`config.mk`:
```
export PLATFORM = ihp-sg13g2
export DESIGN_NAME = alu_seq_ctrl
export DESIGN_NICKNAME = d
export VERILOG_FILES = /design/src/rtl/alu_seq_ctrl.sv
export SDC_FILE = /design/constraint.sdc
export NUM_CORES = 1
export LEC_CHECK = 0
export ABC_AREA = 1
export BUFFER_PORTS_ARGS = -buffer_cell sg13g2_buf_2
export CAP_MARGIN = 10
export CORE_MARGIN = 25
export CORE_UTILIZATION = 45
export DETAILED_ROUTE_END_ITERATION = 16
export GPL_TIMING_DRIVEN = 0
export PLACE_DENSITY = 0.77
export SYNTH_ARGS = -nofsm -noshare
export SYNTH_HDL_FRONTEND = slang
export SYNTH_SLANG_ARGS = --single-unit
```
`constraint.sdc`:
```
create_clock -name clk -period 3.52 [get_ports clk]
set_input_delay 1.056 -clock clk [delete_from_list [all_inputs] [get_ports clk]]
set_output_delay 1.056 -clock clk [all_outputs]
set_load 0.01 [all_outputs]
```
`src/rtl/alu_seq_ctrl.sv`:
```
// alu_seq_ctrl: sequences a single-step external ALU, iterating shifts by feeding the result back
module alu_seq_ctrl (
   input  logic        clk,
   input  logic        rst,
   input  logic        cmd_valid,
   output logic        cmd_ready,
   input  logic [2:0]  cmd_op,
   input  logic [31:0] cmd_a,
   input  logic [31:0] cmd_b,
   output logic [31:0] alu_a,
   output logic [31:0] alu_b,
   output logic [2:0]  alu_sel,
   input  logic [31:0] alu_out,
   input  logic        carry_out,
   output logic        res_valid,
   input  logic        res_ready,
   output logic [31:0] res_data,
   output logic        res_carry,
   output logic        busy,
   output logic [15:0] op_count
);
   typedef enum logic [1:0] {IDLE, EXEC, DONE} state_t;
   state_t state, state_nx;
   logic [4:0] cnt;
   logic bypass, accept, last, take, is_shift;
   assign is_shift = cmd_op[2:1] == 2'b11;
   assign accept = cmd_valid & cmd_ready;
   assign last = (state == EXEC) && (cnt == 5'd1);
   assign take = (state == DONE) && res_ready;
   always_comb begin
      state_nx = accept ? EXEC : last ? DONE : take ? IDLE : state;
      cmd_ready = (state == IDLE) & ~rst;
      res_valid = state == DONE;
      busy = state != IDLE;
   end
   // alu_a doubles as the working register, so it holds its last value outside EXEC
   always_ff @(posedge clk or posedge rst) begin
      if (rst) begin
         state <= IDLE;
         cnt <= '0;
         bypass <= 1'b0;
         alu_a <= '0;
         alu_b <= '0;
         alu_sel <= '0;
         res_data <= '0;
         res_carry <= 1'b0;
         op_count <= '0;
      end else begin
         state <= state_nx;
         if (accept) begin
            alu_sel <= cmd_op;
            alu_a <= cmd_a;
            alu_b <= cmd_b;
            bypass <= is_shift && (cmd_b[4:0] == 5'd0);
            cnt <= (is_shift && (cmd_b[4:0] != 5'd0)) ? cmd_b[4:0] : 5'd1;
         end
         if (state == EXEC) begin
            alu_a <= alu_out;
            cnt <= cnt - 5'd1;
         end
         if (last) begin
            res_data <= bypass ? alu_a : alu_out;
            res_carry <= ~bypass && (alu_sel == 3'b000) && carry_out;
         end
         if (take) op_count <= op_count + 16'd1;
      end
   end
endmodule

```
# Word level (Yosys, flattened, before mapping)

Index checks and enable logic that the tools add are counted.

Logic and storage cells: 41
Register bits after elaboration: 124
Input bits: 104
Output and inout bits: 119

Add/sub/neg operators: 2
Reductions and logical operators: 13
Mux-type cells: 9
Equality and inequality tests: 4
Bitwise gates (word level): 4

Operator list:

| operator                                            | count |
|---|---|
| 2-to-1 mux 32 bit                                   | 3 |
| adder 16 x 1 -> 16 bit, second input constant       | 1 |
| 2-to-1 mux 5 bit                                    | 3 |
| logical AND 1 bit                                   | 6 |
| 2-to-1 mux 2 bit                                    | 3 |
| equality test 5 x 1 -> 1 bit, second input constant | 1 |
| zero test 5 bit                                     | 1 |
| nonzero test 5 bit                                  | 1 |
| subtractor 5 x 1 -> 5 bit, second input constant    | 1 |
| equality test 2 bit, second input constant          | 2 |
| nonzero test 2 bit                                  | 2 |
| zero test 3 bit                                     | 1 |
| nonzero test 3 bit                                  | 1 |
| AND 1 bit                                           | 2 |
| equality test 2 x 1 -> 1 bit, second input constant | 1 |
| zero test 2 bit                                     | 1 |
| NOT 1 bit                                           | 2 |

# Longest topological paths before layout

Gate-level depths: netlist of run 1.

Word-level depth: 5
Depth in mapped cells: 9
Depth with buffers taken out: 9

# Worst setup path after synthesis of run 1

No wires, ideal clock.

Path type: input port to output port
Start point: input rst
End point: output cmd_ready
Slack: 1303 ps
Required time: 2464 ps
Stages: 1
Data arrival time: 1161 ps
Path buffers: 0
Cell sequence: nor2_1

Longest elaborated chain between the ends: 2

Ends and longest elaborated chain:

| what               | line | RTL |
|---|---|---|
| start: declaration | 4    | `input logic rst,` |
| NOT 1 bit          | 32   | `cmd_ready = (state == IDLE) & ~rst;` |
| AND 1 bit          | 32   |  |
| end: declaration   | 6    | `output logic cmd_ready,` |

Every way passes these cells.

# Final worst setup path of run 1

Ends and elaborated chain as after synthesis.

==> impl_metrics.json, run 1 <==
{
  "yosysUniqueCellTypes": 23,
  "io_pins": 223,
  "synth_compound_area_frac": 0.0820,
  "final_cell_mix": "223 x buf_2, 124 x dfrbpq_1, 98 x nand2_1",
  "syn_to_final_growth_pct": 39.2,
  "synth_comb_area_leader": "simple AND/OR/NAND/NOR gates",
  "antenna_found_initial": 0,
  "grt.total_usage": 0.0947,
  "htree_levels": 5,
  "period_needed_ns": 2.42,
  "hold_violations": 0,
  "rsz0062_at_grt": "no",
  "nets": 981,
  "fp.dieH_um": 199,
  "p_per_area_nw_per_um2": 282,
  "die-area_um2": 39500,
  "pre_cts_slack_ns": 1.08,
  "syn-mean-instance-area_um2": 18.0,
  "post-route-period-util": 0.687,
  "setup.worst_path.class": "input port to output port",
  "n_antenna_cell": 0,
  "ctsHoldBuffers": 0,
  "path_max_fanout": 2,
  "grt_pass1_wl_um": 41200,
  "rows": 38,
  "syn_area_um2": 9960,
  "fin_ws_ns": 1.10,
  "tapCellCount": 0,
  "layout_commonest_cell": "buf_2",
  "viasPerCell": 5.63,
  "drv_fanout": 1,
  "routed_wl_um": 28000,
  "yosys.area.top_type": "dfrbpq_1",
  "min_path_type": "flop to flop",
  "globalRouteOverflowTotal": 0,
  "violations": "max-fanout violations",
  "synth_fp_nets": 658,
  "die_x_um": 199,
  "root_buffer": "buf_8",
  "place_area_um2": 12300,
  "status": "finished, violations left",
  "p_leak_nw": 565,
  "arrival_ns": 1.36,
  "first_iter_violations": 208,
  "yosysSeqAreaShare": 0.610,
  "numCtsBuffers": 49,
  "cts.sinks": 124,
  "max_freq_mhz": 414,
  "post-cts-setup-buffers": 0,
  "max_cap_viol_count": 0,
  "port-buffer-count": 222,
  "wl_per_cell_um": 31.9,
  "cts_resized": 0,
  "worstPathRequired_ns": 2.46,
  "ir_drop_uv": 4160,
  "stdcell_area_um2": 13900,
  "path_clk_slew_ns": 0.02,
  "setup_violations": 0,
  "ys.warnings.count": 1,
  "insertion_delay_ns": 0.37,
  "gp_congestion": 0.612,
  "post-dp-hpwl_um": 22600,
  "synth_mux_area_frac": 0.0565,
  "critPathLaunchType": "input port",
  "drc_errors": 0,
  "ys_top_cells_by_area": "dfrbpq_1 61%, nand2_1 7.1%, mux2_1 5.6%",
  "end_kind": "output port",
  "yosys_register_bits": 124,
  "initial_core_util": 0.469,
  "slew_violations": 0,
  "synthXorXnorAreaFrac": 0.0190,
  "vias": 4951,
  "firstDrtPassIters": 4,
  "grt_max_degree": 17,
  "tritoncts": "done",
  "core_area_um2": 21200,
  "tightest_slew_ns": 0.263,
  "synth_cells": 554,
  "synth-simple-area-share": 0.195,
  "drive_gt1_frac": 0.316,
  "num-fill-cells": 1066,
  "finalClockSkew_ns": 0.0107,
  "ant_nets": 0,
  "clockBufferDepth": 3,
  "relSlewSlack": 0.895,
  "grt_pass1_vias": 5301,
  "synth_top_cell_area_share": 0.610
}
[where the power goes]
part	internal, mW	switching [mW]
clock	1.35	0.540
combinational	0.0656	0.0662
sequential	1.87	0.0123
total	3.29	0.619
[path summary, 6_finish.rpt]
kind / start / endpoint / slack (ns) / cells past startpoint
worst min register to register: op_count[12] / op_count[12] / 0.28 / 1
max in group asynchronous: rst / op_count[4] / 1.70 / 6
worst max register to register: state[0] / res_data[12] / 1.95 / 9
min in group asynchronous: rst / res_carry / 1.22 / 4
worst min-delay path: op_count[12] / op_count[12] / 0.28 / 1
worst max-delay path: rst / cmd_ready / 1.10 / 3
[per-layer routing]
layer,up-vias,wire [um],track usage
Metal2,2271,14000,0.226
Metal1,2588,-,-
Metal4,0,562,0.00113
Metal5,-,0,0
Metal3,92,13500,0.159
[layout make-up]
class                           count  area [um2]  area share
Clock buffer                       49        1500       0.109
Timing Repair Buffer              272        2380       0.171
Multi-Input combinational cell    371        3510       0.253
Clock inverter                      4        21.8     0.00157
Buffer                             30         220      0.0158
Sequential cell                   124        6070       0.438
Inverter                           29         158      0.0114
[metrics by stage]
step | utilization | hold slack [ns] | TNS (ns) | instances | power (mW)
2_1_floorplan | - | 0.275 | 0 | 554 | 1.95
3_3_place_gp | 0.564 | 0.279 | -77.94 | 776 | 2.03
3_5_place_dp | 0.581 | 0.283 | 0 | 826 | 2.03
4_1_cts | 0.653 | 0.290 | 0 | 879 | 3.92
5_1_grt | 0.653 | 0.309 | 0 | 879 | 4.01
6_report | 0.653 | 0.284 | 0 | 879 | 3.90
[critical path, stage by stage]
cell and delay, ns:
buf_2 0.06, nor2_1 0.12, buf_2 0.12
[kinds of logic after synthesis]
group	after synthesis
AO/OA/AOI/OAI	87
XOR/XNOR	13
buffers and inverters	59
flip-flops	124
multiplexers	31
AND/OR/NAND/NOR	240
[synthesized netlist by cell type]
cell and number:
nand2_1 98, buf_2 1, nand2b_1 28, nand3_1 41, xnor2_1 10, dfrbpq_1 124
nor2_2 1, nand3b_1 3, a21oi_1 35, nor2_1 53, mux2_1 31, buf_1 29
nor2b_1 2, and2_1 1, nand4_1 1, nor3_1 7, nand2_2 3, nor3_2 2
a21o_1 5, o21ai_1 42, a22oi_1 5, xor2_1 3, inv_1 29
[state kept, by name (all words and copies together) (netlist names)]
register,count
alu_a,32
alu_b,32
res_data,32
op_count,16
cnt,5
alu_sel,3
state,2
bypass,1
res_carry,1
No activity file was read; power rests on OpenSTA's default activity.
==> run 2: changes to the inputs <==
==> constraint.sdc (replaced) <==
create_clock -name clk -period 2.1 [get_ports clk]
set_input_delay 0.63 -clock clk [delete_from_list [all_inputs] [get_ports clk]]
set_output_delay 0.63 -clock clk [all_outputs]
set_load 0.01 [all_outputs]
==> run 2 against run 1 <==
Utilization is essentially flat. Via count is 0.57% higher. The run still ends with max-fanout violations unresolved. Critical path depth up 6. Register-to-register slack lost 1.5 ns. First-iteration DRC count up 21%. Combinational power rose by 67%. Wire length fell by 0.22%. Die area is the same. Design area hardly changed. Power increased by 67%. Setup slack got worse by 0.67 ns.
==> impl_metrics.json, run 2 (synthesis gave the netlist of run 1 again) <==
{
  "grt_pass1_wl_um": 40900,
  "arrival_ns": 1.89,
  "grt_max_degree": 17,
  "drc_errors": 0,
  "pre_cts_slack_ns": 0.154,
  "violations": "max-fanout violations",
  "grt_pass1_vias": 5284,
  "drv_fanout": 1,
  "crit_top_cell": "buf_1",
  "end_kind": "flop",
  "finalClockSkew_ns": 0.00525,
  "routed_wl_um": 28000,
  "cts_resized": 0,
  "rows": 38,
  "grt.total_usage": 0.0937,
  "io_pins": 223,
  "fin_worst_hold_slack_ns": 0.285,
  "place_area_um2": 12300,
  "tritoncts": "done",
  "cts.sinks": 124,
  "dr_wl_metal3_um": 13300,
  "final_cell_mix": "223 x buf_2, 124 x dfrbpq_1, 98 x nand2_1",
  "ir_drop_uv": 12100,
  "vias": 4979,
  "globalRouteOverflowTotal": 0,
  "p_leak_nw": 570,
  "route.metal4.wl_um": 495,
  "syn_to_final_growth_pct": 39.2,
  "setup.worst_path.class": "flop to flop",
  "post-dp-hpwl_um": 22400,
  "htree_levels": 5,
  "ctsHoldBuffers": 0,
  "viasPerCell": 5.66,
  "drt-metal2-wl_um": 14200,
  "path_max_fanout": 8,
  "p_per_area_nw_per_um2": 471,
  "layout_commonest_cell": "buf_2",
  "fin_ws_ns": 0.433,
  "tapCellCount": 0,
  "final_cell_count_no_fill": 879,
  "slew_violations": 0,
  "cpPeakStageDelay_ns": 0.25,
  "worst-path-buf-inv": 6,
  "min_path_type": "flop to flop",
  "max_cap_viol_count": 0,
  "crit_family": "buffers and inverters",
  "die_x_um": 199,
  "setup_violations": 0,
  "path_clk_slew_ns": 0.02,
  "insertion_delay_ns": 0.36,
  "nets": 981,
  "antenna_found_initial": 0,
  "ant_nets": 0,
  "port-buffer-count": 222,
  "n_antenna_cell": 0,
  "total_power_mw": 6.53,
  "clockBufferDepth": 3,
  "drive_gt1_frac": 0.317,
  "max_freq_mhz": 600,
  "setup_tns_ns": 0,
  "stdcell_area_um2": 13900,
  "critPathLaunchType": "flop",
  "root_buffer": "buf_8",
  "first_iter_violations": 252,
  "fp.dieH_um": 199,
  "post-cts-setup-buffers": 0,
  "rsz0062_at_grt": "no",
  "path_cells": "inv_1 > nor3_1 > and2_1 > buf_1 > buf_2 > buf_1 > buf_1 > buf_1 > a21oi_1",
  "reg_top3": "alu_a: 32 flops, alu_b: 32 flops, res_data: 32 flops",
  "placedCellCount": 826,
  "numCtsBuffers": 49,
  "core_area_um2": 21200,
  "post-route-period-util": 0.794,
  "worstPathRequired_ns": 2.32,
  "hold_violations": 0,
  "tightest_slew_ns": 0.275,
  "die-area_um2": 39500,
  "initial_core_util": 0.469,
  "wl_per_cell_um": 31.8,
  "gp_congestion": 0.612,
  "slowest_stage": "buf_1",
  "firstDrtPassIters": 4,
  "relSlewSlack": 0.891,
  "period_needed_ns": 1.67,
  "fin_util": 0.653,
  "status": "finished, violations left"
}
## run 2: report_power, final
group / total [mW] / switching [mW] / internal (mW)
sequential: 3.16 / 0.0208 / 3.14
combinational: 0.221 / 0.111 / 0.110
clock: 3.15 / 0.893 / 2.26
## run 2: routing by layer
layer | vias to the layer above | GRT usage | share of wire
Metal1 | 2585 | - | -
Metal5 | - | 0 | 0
Metal3 | 96 | 0.157 | 0.48
Metal2 | 2298 | 0.224 | 0.51
Metal4 | 0 | 0 | 0.018
## run 2: path summary, 6_finish.rpt
path | cells after the start | to | slack (ns) | startpoint
max in group asynchronous | 5 | op_count[5] | 0.86 | rst
worst min-delay path | 1 | op_count[12] | 0.29 | op_count[12]
worst min register to register | 1 | op_count[12] | 0.29 | op_count[12]
worst max register to register | 9 | res_data[25] | 0.43 | state[0]
min in group asynchronous | 3 | op_count[9] | 0.69 | rst
worst max-delay path | 9 | res_data[25] | 0.43 | state[0]
## run 2: cell type report
class,instances,area [um2]
plain buffers,30,220
clock buffers,49,1500
clock inverters,4,21.8
fillers,1049,7370
inverters,29,160
multi-input cells,371,3510
flip-flops and latches,124,6070
repair buffers,272,2380
## run 2: worst register-to-register path, delay by kind of cell (launching register included)
family	cells	stage delay [ns]
buf+inv	6	0.91
simple gates	2	0.32
flops	1	0.19
compound gates	1	0.11
==> run 3: changes to the inputs <==
--- a/config.mk
+++ b/config.mk
@@ -9,10 +9,10 @@
 export BUFFER_PORTS_ARGS = -buffer_cell sg13g2_buf_2
 export CAP_MARGIN = 10
 export CORE_MARGIN = 25
-export CORE_UTILIZATION = 45
+export CORE_UTILIZATION = 50
 export DETAILED_ROUTE_END_ITERATION = 16
 export GPL_TIMING_DRIVEN = 0
-export PLACE_DENSITY = 0.77
+export PLACE_DENSITY = 0.82
 export SYNTH_ARGS = -nofsm -noshare
 export SYNTH_HDL_FRONTEND = slang
 export SYNTH_SLANG_ARGS = --single-unit
==> constraint.sdc (replaced) <==
create_clock -name clk -period 1.65 [get_ports clk]
set_input_delay 0.495 -clock clk [delete_from_list [all_inputs] [get_ports clk]]
set_output_delay 0.495 -clock clk [all_outputs]
set_load 0.01 [all_outputs]
==> run 3 against run 2 <==
The run still ends with max-fanout violations unresolved. Highest routed layer unchanged. Critical path depth unchanged. Combinational power grew 29%. Setup slack lost 0.29 ns.
==> impl_metrics.json, run 3 (synthesis gave the netlist of run 1 again) <==
{
  "status": "finished, violations left",
  "violations": "max-fanout violations",
  "p_int_mw": 7.01,
  "path_max_fanout": 8,
  "initial_core_util": 0.520,
  "total_power_mw": 8.32,
  "tightest_slew_ns": 0.282,
  "first_iter_violations": 273,
  "worstPathRequired_ns": 1.88,
  "end_kind": "flop",
  "htree_levels": 5,
  "viasPerCell": 5.73,
  "power.share.clock": 0.483,
  "combPwrFrac": 0.034,
  "post-dp-hpwl_um": 22400,
  "p_per_area_nw_per_um2": 600,
  "rr_endpoint": "alu_b[11]",
  "grt_pass1_vias": 5322,
  "post-cts-setup-buffers": 0,
  "numCtsBuffers": 49,
  "max_cap_viol_count": 0,
  "setup.worst_path.class": "flop to flop",
  "n_antenna_cell": 0,
  "syn_to_final_growth_pct": 39.3,
  "cts_resized": 0,
  "layout_commonest_cell": "buf_2",
  "grt.total_usage": 0.103,
  "finalClockSkew_ns": 0.00888,
  "tritoncts": "done",
  "insertion_delay_ns": 0.36,
  "worst-path-buf-inv": 5,
  "clockBufferDepth": 3,
  "path_cells": "nor2_1 > inv_1 > nor2_1 > nand2_1 > buf_1 > buf_1 > buf_1 > buf_2 > mux2_1",
  "reg_top3": "alu_a: 32 flops, alu_b: 32 flops, res_data: 32 flops",
  "hp-start": "op_count[12]",
  "die-area_um2": 36500,
  "critPathLaunchType": "flop",
  "swShare": 0.158,
  "grt_pass1_wl_um": 41500,
  "globalRouteOverflowTotal": 0,
  "firstDrtPassIters": 4,
  "r2r_slack_ns": 0.14,
  "slowest_stage": "dfrbpq_1",
  "final_cell_mix": "228 x buf_2, 124 x dfrbpq_1, 98 x nand2_1",
  "arrival_ns": 1.74,
  "drive_gt1_frac": 0.323,
  "crit_top_cell": "buf_1",
  "setup_violations": 0,
  "ctsHoldBuffers": 0,
  "drv_fanout": 1,
  "crit_family": "buffers and inverters",
  "ir_drop_uv": 15000,
  "max_freq_mhz": 662,
  "post-route-period-util": 0.916,
  "power_frac_seq": 0.483,
  "drc_errors": 0,
  "hold_violations": 0,
  "cts.sinks": 124,
  "period_needed_ns": 1.51,
  "net-switching-power_mw": 1.31,
  "ant_nets": 0,
  "path_clk_slew_ns": 0.02,
  "p_leak_nw": 452,
  "min_to": "op_count[12]",
  "rsz0062_at_grt": "no",
  "root_buffer": "buf_8",
  "fin_worst_hold_slack_ns": 0.287,
  "wl_per_cell_um": 32.0,
  "core_area_um2": 19100,
  "worst-r2r-cell-count": 9,
  "min_path_type": "flop to flop",
  "gp_congestion": 0.619,
  "num-fill-cells": 821,
  "io_pins": 223,
  "nets": 981,
  "die_x_um": 191,
  "grt_max_degree": 17,
  "hold_path_depth": 1,
  "r2r_start": "state[1]",
  "tapCellCount": 0,
  "rows": 36,
  "fp.dieH_um": 191,
  "slew_violations": 0,
  "antenna_found_initial": 0,
  "vias": 5034,
  "port-buffer-count": 222,
  "relSlewSlack": 0.888,
  "routed_wl_um": 28100,
  "cpPeakStageDelay_ns": 0.20
}
==> run 3: cell types whose count changed in the layout (fill, tap and decap cells not counted) <==
| cell | before | now |
|---|---|---|
| buf_2 | 223 | 228 |
| buf_1 | 79 | 74 |
| inv_4 | 0 | 1 |
| inv_2 | 1 | 0 |
==> run 3: metal layers <==
layer / global-route usage / wire (um) / vias up
Metal3: 0.172 / 13300 / 98
Metal5: 0 / 0 / -
Metal1: - / - / 2579
Metal4: 0.000856 / 450 / 0
Metal2: 0.245 / 14400 / 2357
==> run 3: cell type report <==
class                      instances  area, um2  share of cell area
clock inverter                     4       21.8             0.00157
buffer                            30        220              0.0158
timing repair buffer             272       2390               0.172
multi-input combinational        371       3510               0.253
sequential                       124       6070               0.438
inverter                          29        163              0.0118
clock buffer                      49       1500               0.108
==> run 3: per-stage QoR <==
step	area, um2	utilization	cells	setup TNS (ns)	worst slack (ns)
after floorplan	9960	-	554	0	0.333
after global placement	12000	0.626	776	0	0.0625
after detailed placement	12300	0.645	826	-2.92	-0.0982
after CTS	13900	0.724	879	0	0.0886
after global routing	13900	0.725	879	0	0.0239
final	13900	0.725	879	0	0.139
==> run 3: power groups by stage <==
stage,Combinational [mW],Clock (mW),Sequential [mW]
CTS,0.284,4.04,4.02
finish,0.284,4.02,4.02
floorplan,0.0889,0,4.06
detailed placement,0.281,0,4.05
global placement,0.259,0,4.05
global route,0.310,4.19,4.03
==> run 3: how the worst max path moves through the flow <==
stage                   end  slack [ns]  cells after the start      from
5_1_grt         res_data[1]        0.02                      9    bypass
6_report          alu_b[11]        0.14                      9  state[1]
2_1_floorplan     alu_b[10]        0.33                      5       rst
4_1_cts        res_data[22]        0.09                      9  state[0]
3_5_place_dp      alu_b[20]        -0.1                      8       rst
3_3_place_gp      alu_a[20]        0.06                      8       rst
